`config.mk`:
```
export PLATFORM = ihp-sg13g2
export DESIGN_NAME = lfsr_stream_decryptor
export DESIGN_NICKNAME = d
export VERILOG_FILES = /design/src/rtl/lfsr_stream_decryptor.sv
export SDC_FILE = /design/constraint.sdc
export NUM_CORES = 1
export LEC_CHECK = 0
export ABC_CLOCK_PERIOD_IN_PS = 2400
export BUFFER_PORTS_ARGS = -buffer_cell sg13g2_buf_2
export CORE_ASPECT_RATIO = 0.8
export CORE_MARGIN = 18
export CORE_UTILIZATION = 40
export CTS_CLUSTER_DIAMETER = 30
export CTS_CLUSTER_SIZE = 5
export DETAILED_ROUTE_END_ITERATION = 12
export PLACE_DENSITY = 0.69
export SYNTH_ARGS = -nofsm -noshare
export SYNTH_HDL_FRONTEND = slang
export SYNTH_SLANG_ARGS = --single-unit
```
`constraint.sdc`:
```
create_clock -name clk -period 2.4 [get_ports clk]
set_input_delay 0.24 -clock clk [delete_from_list [all_inputs] [get_ports clk]]
set_output_delay 0.24 -clock clk [all_outputs]
set_load 0.05 [all_outputs]
```
`src/rtl/lfsr_stream_decryptor.sv`:
```
// Streaming LFSR decryptor: seeds from the first ciphertext byte, keeps the tap pattern whose
// keystream decodes the preamble to PAD, strips leading pad and emits a fixed-length plaintext run.
module lfsr_stream_decryptor #(
    parameter int D_W      = 8,
    parameter int LFSR_W   = 7,
    parameter int NUM_PTRN = 9,
    parameter logic [NUM_PTRN*LFSR_W-1:0] PTRN_LIST =
        {7'h7B, 7'h7E, 7'h5C, 7'h69, 7'h6A, 7'h72, 7'h78, 7'h48, 7'h60},
    parameter logic [D_W-1:0] PAD = 8'h20,
    parameter int DET_LEN  = 10,
    parameter int IN_LEN   = 64,
    parameter int OUT_LEN  = 64
) (
    input  logic                        clk,
    input  logic                        init,
    input  logic                        req,
    output logic                        ack,
    input  logic                        in_valid,
    output logic                        in_ready,
    input  logic [D_W-1:0]              in_data,
    output logic                        out_valid,
    input  logic                        out_ready,
    output logic [D_W-1:0]              out_data,
    output logic [$clog2(NUM_PTRN)-1:0] ptrn_idx,
    output logic                        ptrn_err,
    output logic [$clog2(IN_LEN+1)-1:0] perr_cnt
);
    localparam int P_W    = D_W - 1;
    localparam int IDX_W  = $clog2(NUM_PTRN);
    localparam int ICNT_W = $clog2(IN_LEN + 1);
    localparam int OCNT_W = $clog2(OUT_LEN + 1);

    typedef enum logic [2:0] {IDLE, DETECT, DECRYPT, FLUSH, DONE} state_t;
    state_t state_reg, state_next;

    logic [NUM_PTRN-1:0][LFSR_W-1:0] cand_reg, cand_next, cand_step, ptrn_tab;
    logic [NUM_PTRN-1:0]             alive_reg, alive_next, alive_upd;
    logic [LFSR_W-1:0]               work_reg, work_next, work_step;
    logic                            strip_reg, strip_next;
    logic [ICNT_W-1:0]               in_cnt_reg, in_cnt_next;
    logic [OCNT_W-1:0]               out_cnt_reg, out_cnt_next;
    logic [D_W-1:0]                  out_data_reg, out_data_next;
    logic                            out_valid_reg, out_valid_next;
    logic [IDX_W-1:0]                ptrn_idx_reg, ptrn_idx_next, low_idx;
    logic                            ptrn_err_reg, ptrn_err_next;
    logic [ICNT_W-1:0]               perr_cnt_reg, perr_cnt_next;

    logic           perr, in_fire, out_free;
    logic [P_W-1:0] plain;

    function automatic logic [LFSR_W-1:0] lfsr_step(input logic [LFSR_W-1:0] s,
                                                    input logic [LFSR_W-1:0] p);
        return {s[LFSR_W-2:0], ^(s & p)};
    endfunction

    assign perr     = ^in_data;
    assign out_free = ~out_valid_reg | out_ready;
    assign in_fire  = in_valid & in_ready;
    assign ack      = (state_reg == DONE);

    // One candidate keystream per tap pattern; a candidate survives while every
    // clean preamble byte it decrypts comes out as PAD.
    for (genvar gi = 0; gi < NUM_PTRN; gi++) begin : g_cand
        assign ptrn_tab[gi]  = PTRN_LIST[gi*LFSR_W +: LFSR_W];
        assign cand_step[gi] = lfsr_step(cand_reg[gi], ptrn_tab[gi]);
        assign alive_upd[gi] = alive_reg[gi] &
            (perr | ((in_data[P_W-1:0] ^ P_W'(cand_step[gi])) == PAD[P_W-1:0]));
    end

    assign work_step = lfsr_step(work_reg, ptrn_tab[ptrn_idx_reg]);
    assign plain     = in_data[P_W-1:0] ^ P_W'(work_step);

    always_comb begin
        low_idx = '0;
        for (int k = NUM_PTRN - 1; k >= 0; k--) begin
            if (alive_upd[k]) low_idx = IDX_W'(k);
        end
    end

    always_comb begin
        case (state_reg)
            DETECT:  in_ready = 1'b1;
            DECRYPT: in_ready = out_free;
            default: in_ready = 1'b0;
        endcase
    end

    always_comb begin
        state_next     = state_reg;
        cand_next      = cand_reg;
        alive_next     = alive_reg;
        work_next      = work_reg;
        strip_next     = strip_reg;
        in_cnt_next    = in_cnt_reg;
        out_cnt_next   = out_cnt_reg;
        out_data_next  = out_data_reg;
        out_valid_next = out_valid_reg & ~out_ready;
        ptrn_idx_next  = ptrn_idx_reg;
        ptrn_err_next  = ptrn_err_reg;
        perr_cnt_next  = perr_cnt_reg;

        if (in_fire) begin
            in_cnt_next = in_cnt_reg + 1'b1;
            if (perr && perr_cnt_reg != ICNT_W'(IN_LEN)) perr_cnt_next = perr_cnt_reg + 1'b1;
        end

        case (state_reg)
            IDLE: begin
                if (req) begin
                    ptrn_err_next = 1'b0;
                    perr_cnt_next = '0;
                    in_cnt_next   = '0;
                    out_cnt_next  = '0;
                    state_next    = DETECT;
                end
            end
            DETECT: begin
                if (in_fire) begin
                    if (in_cnt_reg == '0) begin
                        if (perr) begin
                            ptrn_err_next = 1'b1;
                            state_next    = DONE;
                        end else begin
                            for (int k = 0; k < NUM_PTRN; k++)
                                cand_next[k] = in_data[LFSR_W-1:0] ^ PAD[LFSR_W-1:0];
                            alive_next = '1;
                        end
                    end else begin
                        cand_next  = cand_step;
                        alive_next = alive_upd;
                        if (alive_upd == '0) begin
                            ptrn_err_next = 1'b1;
                            state_next    = DONE;
                        end else if (in_cnt_reg == ICNT_W'(DET_LEN - 1)) begin
                            ptrn_idx_next = low_idx;
                            work_next     = cand_step[low_idx];
                            strip_next    = 1'b1;
                            state_next    = DECRYPT;
                        end
                    end
                end
            end
            DECRYPT: begin
                if (in_fire) begin
                    work_next = work_step;
                    // Leading clean pad bytes are swallowed; anything else ends stripping.
                    if (!(strip_reg && !perr && plain == PAD[P_W-1:0])) begin
                        strip_next = 1'b0;
                        if (out_cnt_reg != OCNT_W'(OUT_LEN)) begin
                            out_data_next  = {perr, plain};
                            out_valid_next = 1'b1;
                            out_cnt_next   = out_cnt_reg + 1'b1;
                        end
                    end
                    if (in_cnt_reg == ICNT_W'(IN_LEN - 1)) state_next = FLUSH;
                end
            end
            FLUSH: begin
                // Leave only once the final byte has actually been handed downstream.
                if (out_cnt_reg == OCNT_W'(OUT_LEN)) begin
                    if (out_free) state_next = DONE;
                end else if (out_free) begin
                    out_data_next  = {1'b0, PAD[P_W-1:0]};
                    out_valid_next = 1'b1;
                    out_cnt_next   = out_cnt_reg + 1'b1;
                end
            end
            DONE: begin
                if (!req) state_next = IDLE;
            end
            default: state_next = IDLE;
        endcase
    end

    always_ff @(posedge clk or negedge init) begin
        if (!init) begin
            state_reg     <= IDLE;
            cand_reg      <= '0;
            alive_reg     <= '0;
            work_reg      <= '0;
            strip_reg     <= 1'b0;
            in_cnt_reg    <= '0;
            out_cnt_reg   <= '0;
            out_data_reg  <= '0;
            out_valid_reg <= 1'b0;
            ptrn_idx_reg  <= '0;
            ptrn_err_reg  <= 1'b0;
            perr_cnt_reg  <= '0;
        end else begin
            state_reg     <= state_next;
            cand_reg      <= cand_next;
            alive_reg     <= alive_next;
            work_reg      <= work_next;
            strip_reg     <= strip_next;
            in_cnt_reg    <= in_cnt_next;
            out_cnt_reg   <= out_cnt_next;
            out_data_reg  <= out_data_next;
            out_valid_reg <= out_valid_next;
            ptrn_idx_reg  <= ptrn_idx_next;
            ptrn_err_reg  <= ptrn_err_next;
            perr_cnt_reg  <= perr_cnt_next;
        end
    end

    assign out_data  = out_data_reg;
    assign out_valid = out_valid_reg;
    assign ptrn_idx  = ptrn_idx_reg;
    assign ptrn_err  = ptrn_err_reg;
    assign perr_cnt  = perr_cnt_reg;

endmodule

```
# Word level (Yosys, flattened, before mapping)
# Memory sizes are Yosys's and may differ from the RTL's.
# Cells that the tools add are included.
[word_totals] register_bits=118 romBits=112 in_bits=13 output_inout_bits=23 elab_cells=203 memories=1
[classes] add_sub_neg=3 magnitude_cmp=2 n_eq_ne=36 muxes=74 n_bitwise=37 n_reduce_logical=30
[mem_list] memory="(name not given)" depth=16 width=7 read_ports=1 rd_ports_with_merged_regs=0 wr=0 line_no="70" text="assign work_step = lfsr_step(work_reg, ptrn_tab[ptrn_idx_reg]);"
[op_table] op="$mux 7" count=20
[op_table] op="$mux 63" count=2
[op_table] op="$eq 7x6->1 const B" count=11
[op_table] op="$reduce_xor 7->1" count=10
[op_table] op="$xor 7x7->7" count=10
[op_table] op="$mux 8" count=5
[op_table] op="$mux 4" count=9
[op_table] op="$mux 3" count=11
[op_table] op="$bmux 7 s4" count=1
[op_table] op="$ne 2x2->1 const B" count=14
[op_table] op="$add 7x1->7 const B" count=3
[op_table] op="$pmux 7 s3" count=1
[op_table] op="$mux 9" count=2
[op_table] op="$mux 1" count=16
[op_table] op="$pmux 8 s2" count=1
[op_table] op="$pmux 3 s5" count=1
[op_table] op="$ne 7x7->1 const B" count=2
[op_table] op="$pmux 7 s2" count=1
[op_table] op="$reduce_and 7->1" count=2
[op_table] op="$reduce_and 6->1" count=2
[op_table] op="$and 1x1->1" count=11
[op_table] op="$lt 4x5->1 const B" count=2
[op_table] op="$or 1x1->1" count=10
[op_table] op="$reduce_and 5->1" count=2
[op_table] op="other kinds (20)" count=33

# Depth between registers and ports, before layout
[logic_depth] ltp_word=21 ltp_mapped=14 ltp_nobuf=10

# Worst setup path before layout
# OpenSTA, ideal clock, no wires.
[synth_timing] kind="input to register" startpoint="input port in_data[6]" endpoint="register work_reg[6]" setup_ps=119 arrival_time_ps=1846 required_ps=2281 slack_ps=435 path_stages=14 path_buffers=4 path_cell_list="buf_4 > buf_4 > xnor2_1 > nand4_1 > nor4_1 > a22oi_1 > and4_1 > o21ai_1 > buf_4 > buf_8 > mux2_1 > a221oi_1 > nand4_1 > nor2b_1"
[synth_via] elab_chain_cells=20 word_cells_on_any_way=56 cone_classes="10 x eq/ne; 16 x mux; 27 x bitwise; 3 x reduce/logical"
[synth_rtl] item="start: declaration" line_no="20" text="input logic [D_W-1:0] in_data,"
[synth_rtl] item="$xor 7x7->7" line_no="67" text="(perr | ((in_data[P_W-1:0] ^ P_W'(cand_step[gi])) == PAD[P_W-1:0]));"
[synth_rtl] item="$eq 7x6->1" line_no="67"
[synth_rtl] item="$or 1x1->1" line_no="67"
[synth_rtl] item="$and 1x1->1" line_no="66" text="assign alive_upd[gi] = alive_reg[gi] &"
[synth_rtl] item="$mux 4 (9 in a row)" line_no="76" text="if (alive_upd[k]) low_idx = IDX_W'(k);"
[synth_rtl] item="$bmux 7 s4" line_no="136" text="work_next = cand_step[low_idx];"
[synth_rtl] item="$mux 7 (not written as such)" line_no="136"
[synth_rtl] item="$mux 7" line_no="134" text="end else if (in_cnt_reg == ICNT_W'(DET_LEN - 1)) begin"
[synth_rtl] item="$mux 7" line_no="131" text="if (alive_upd == '0) begin"
[synth_rtl] item="$mux 7" line_no="119" text="if (in_cnt_reg == '0) begin"
[synth_rtl] item="$mux 7" line_no="118" text="if (in_fire) begin"
[synth_rtl] item="$pmux 7 s2" line_no="107" text="case (state_reg)"
[synth_rtl] item="end signal: assignment" line_no="193" text="work_reg <= work_next;"
[synth_rtl] item="end: declaration" line_no="38" text="logic [LFSR_W-1:0] work_reg, work_next, work_step;"
# Parallel ways exist; a longest one is shown, timed or not. The select of a mux whose other input is x is not followed.
# A chain may end at the register's enable or synchronous reset.

# Worst setup path in the final report
[layout_timing] startpoint="register cand_reg[10] (netlist bit)" endpoint="register work_reg[1]"
[layout_via] elab_chain_cells=14 word_cells_on_any_way=17 cone_classes="2 x eq/ne; 9 x mux; 3 x bitwise; 3 x reduce/logical"
[layout_rtl] item="start: declaration" line_no="36" text="logic [NUM_PTRN-1:0][LFSR_W-1:0] cand_reg, cand_next, cand_step, ptrn_tab;"
[layout_rtl] item="start signal: assignment" line_no="191" text="cand_reg <= cand_next;"
[layout_rtl] item="$reduce_xor 7->1" line_no="53" text="return {s[LFSR_W-2:0], ^(s & p)};"
[layout_rtl] item="$xor 7x7->7 *" line_no="67"
[layout_rtl] item="$eq 7x6->1 *" line_no="67"
[layout_rtl] item="$or 1x1->1 *" line_no="67"
[layout_rtl] item="$and 1x1->1 *" line_no="66"
[layout_rtl] item="$mux 4 (2 in a row)" line_no="76"
[layout_rtl] item="$bmux 7 s4" line_no="136"
[layout_rtl] item="$mux 7 (not written as such)" line_no="136"
[layout_rtl] item="$mux 7" line_no="134"
[layout_rtl] item="$mux 7" line_no="131"
[layout_rtl] item="$mux 7" line_no="119"
[layout_rtl] item="$mux 7" line_no="118"
[layout_rtl] item="$pmux 7 s2" line_no="107"
# Every way passes the cells marked *; elsewhere a longest branch is shown, timed or not. The select of a mux whose other input is x is not followed.

==> out/qor.yml <==
run_status: "complete, but fails checks"
violations: "fanout limit"
crit_fanout: 5
synth.avg_cell_area_um2: 15.6
yosysSeqAreaShare: 0.416
drc: 0
syn_to_final_growth_pct: 14.0
grt_overflow: 0
pin_count: 36
htreeDepth: 5
r2r-start: "cand_reg[10]"
initialDrtViolationCount: 415
worstSetupPathType: "flop to flop"
metal3_length_um: 14300
tightest_slew_ns: 0.516
crit_buf_inv: 1
synthTopCellsByCount: "138 x a21oi_1, 118 x dfrbpq_1, 101 x nor2_1, 85 x xnor2_1, 64 x buf_1"
maxSlewHeadroom: 0.794
drive_above_1_share: 0.107
gp_congestion: 0.499
n_tap_cell: 0
irDropWorstVdd_mv: 11.9
cp_common_cell: "a221oi_1"
cp_top_family: "compound AO/OA/AOI/OAI gates"
cap_viol_max_count: 0
synthCells: 888
skew_ns: 0.00696
worstSkewPairLatency_ns: 0.37
pwr_density_cell_nw_per_um2: 780
vias: 6572
ant_nets: 0
p_leak_nw: 1220
setup_violations: 0
drv_fanout: 1
track_usage: 0.0792
max_stage_delay_ns: 0.31
min_period_ns: 2.19
synth_nets: 901
cp-startpoint: "cand_reg[10]"
power_frac_clock: 0.226
endpoint_kind: "flop"
grt_pass1_vias: 6612
period_share: 0.912
drt_wl_total_um: 29300
crit_chain: "xnor2_1 -> xnor2_1 -> nor4_1 -> o21ai_1 -> and3_1 -> a221oi_1 -> a221oi_1 -> buf_2 -> a221oi_1 -> and4_1 -> a21oi_1"
syn_area_um2: 13900
die_w_um: 244
crit_arrival_ns: 2.43
cts_tree: "done"
antenna_found_initial: 0
hp-class: "input port to asynchronous set/reset pin"
clkTransAtPathRegs_ns: 0.02
power_frac_comb: 0.409
final_nets: 1014
largest_reg_flops: 63
start_util: 0.411
wire_per_inst_um: 29.0
core_um2: 33800
cts_root_buf: "buf_8"
synth.most_common_cell: "a21oi_1"
report.final.hold_viol_count: 0
num-fill-cells: 1996
synth.top_cell.area_share: 0.416
fp.dieH_um: 203
ys_types: 32
sw_frac_of_total: 0.347
max_freq_mhz: 457
maxSlewViolCount: 0
setup_tns_ns: 0
critPathRequiredTime_ns: 2.64
dr_wl_metal4_um: 951
cts_resized: 0
utilization: 0.469
yosys-top-cells-area: "dfrbpq_1 42%, a21oi_1 9.0%, xnor2_1 8.9%, mux2_1 5.6%, nor2_1 5.3%"
drt-vias-per-instance: 6.51
die-area_um2: 49500
grt_max_degree: 17
path_depth: 11
intPower_w: 0.00807
drt-metal2-wl_um: 14100
ys_ff_latch: 118
crit_slowest_cell: "nor4_1"
power.switching_w: 0.00428
clockBufferDepth: 3
yosysWarnings: 1
port_buffers: 35
antennaDiodeCount: 0
rsz0062_at_grt: "no"
grt_pass1_wl_um: 45400
cts_buffers: 49
numClockSinks: 118
fp-row-count: 43
yosys.area.top_type: "dfrbpq_1"
crit_path_start_kind: "flop"
reg2reg_depth: 11
synthFlopType: "dfrbpq_1"
drt_first_pass_iters: 5
pwr-share-seq: 0.365
dp_hpwl_um: 22800
-- power groups by stage --
stage | Combinational [W] | Clock [W] | Sequential [W]
6_report | 0.00505 | 0.00279 | 0.00451
3_3_place_gp | 0.00490 | 0 | 0.00451
4_1_cts | 0.00498 | 0.00280 | 0.00450
3_5_place_dp | 0.00496 | 0 | 0.00452
2_1_floorplan | 0.00376 | 0 | 0.00432
5_1_grt | 0.00552 | 0.00291 | 0.00460
-- worst register-to-register path: cells and delay by family (launching register included) --
kind	cells	stage delay, ns
flops	1	0.25
buf+inv	1	0.13
xor+xnor	2	0.27
compound gates	5	0.76
simple gates	3	0.65
-- stage by stage --
stage	total power, W	std cells	cell area, um2	worst slack (ns)	hold WS [ns]
floorplan	0.00808	888	13900	0.435	0.274
detailed placement	0.00948	949	14300	0.0453	0.296
global placement	0.00941	949	14300	0.0302	0.295
finish	0.0124	1009	15800	0.212	0.134
global route	0.0130	1009	15800	0.0277	0.139
CTS	0.0123	1008	15800	0.250	0.132
-- cell type report --
type                            count  area, um2  area share
Sequential cell                   118       5780       0.365
Multi-Input combinational cell    656       7080       0.447
Clock inverter                     10       54.4     0.00344
Clock buffer                       49       1500      0.0950
Inverter                           19        103     0.00653
Timing Repair Buffer              157       1310      0.0830
-- per-layer routing --
metal	track usage	vias to the layer above	part of all wire
Metal5	0	-	0.00041
Metal4	0.000431	2	0.032
Metal3	0.139	161	0.49
Metal2	0.180	3061	0.48
Metal1	-	3348	-
-- cell usage in the layout (no fill, tap or decap), types with 4 or more instances in the layout --
cell type,netlist,routed
nor2_1,101,101
nor2b_1,15,15
and2_1,15,15
nand3_1,34,34
inv_1,19,29
a221oi_1,8,8
xor2_1,35,35
nand2_1,48,48
nor4_1,10,10
nand3b_1,5,5
buf_16,0,16
nor3_1,12,12
dfrbpq_1,118,118
buf_8,7,36
and3_1,7,7
xnor2_1,85,85
a22oi_1,7,7
mux2_1,43,43
a21o_1,12,12
buf_2,9,49
or2_1,5,5
buf_1,64,100
mux4_1,4,4
o21ai_1,30,30
nand2b_1,12,12
nand4_1,22,22
buf_4,15,5
a21oi_1,138,138
-- repair_timing --
action,CTS,global route
setup endpoints to repair,0,3
setup buffers,0,1
hold buffers,0,0
-- kinds of logic (layout without fill, tap and decap cells) --
| kind of cell | Yosys count | count (layout) | synth area share |
|---|---|---|---|
| xor gates and xnor gates | 120 | 120 | 0.125 |
| and+or+nand+nor | 294 | 294 | 0.183 |
| DFF | 118 | 118 | 0.416 |
| buffers and inverters | 114 | 235 | 0.0743 |
| AOI/OAI and AO/OA | 195 | 195 | 0.135 |
| muxes | 47 | 47 | 0.0671 |
-- final timing paths --
kind | slack, ns | to
setup / recovery | 0.21 | work_reg[1]
hold / removal | 0.13 | in_cnt_reg[2]
setup reg to reg | 0.21 | work_reg[1]
hold reg to reg | 0.30 | out_data[5]
max in group asynchronous | 1.51 | cand_reg[32]
min in group clk | 0.15 | out_valid
Note: power is estimated with default switching activity, not from simulation.
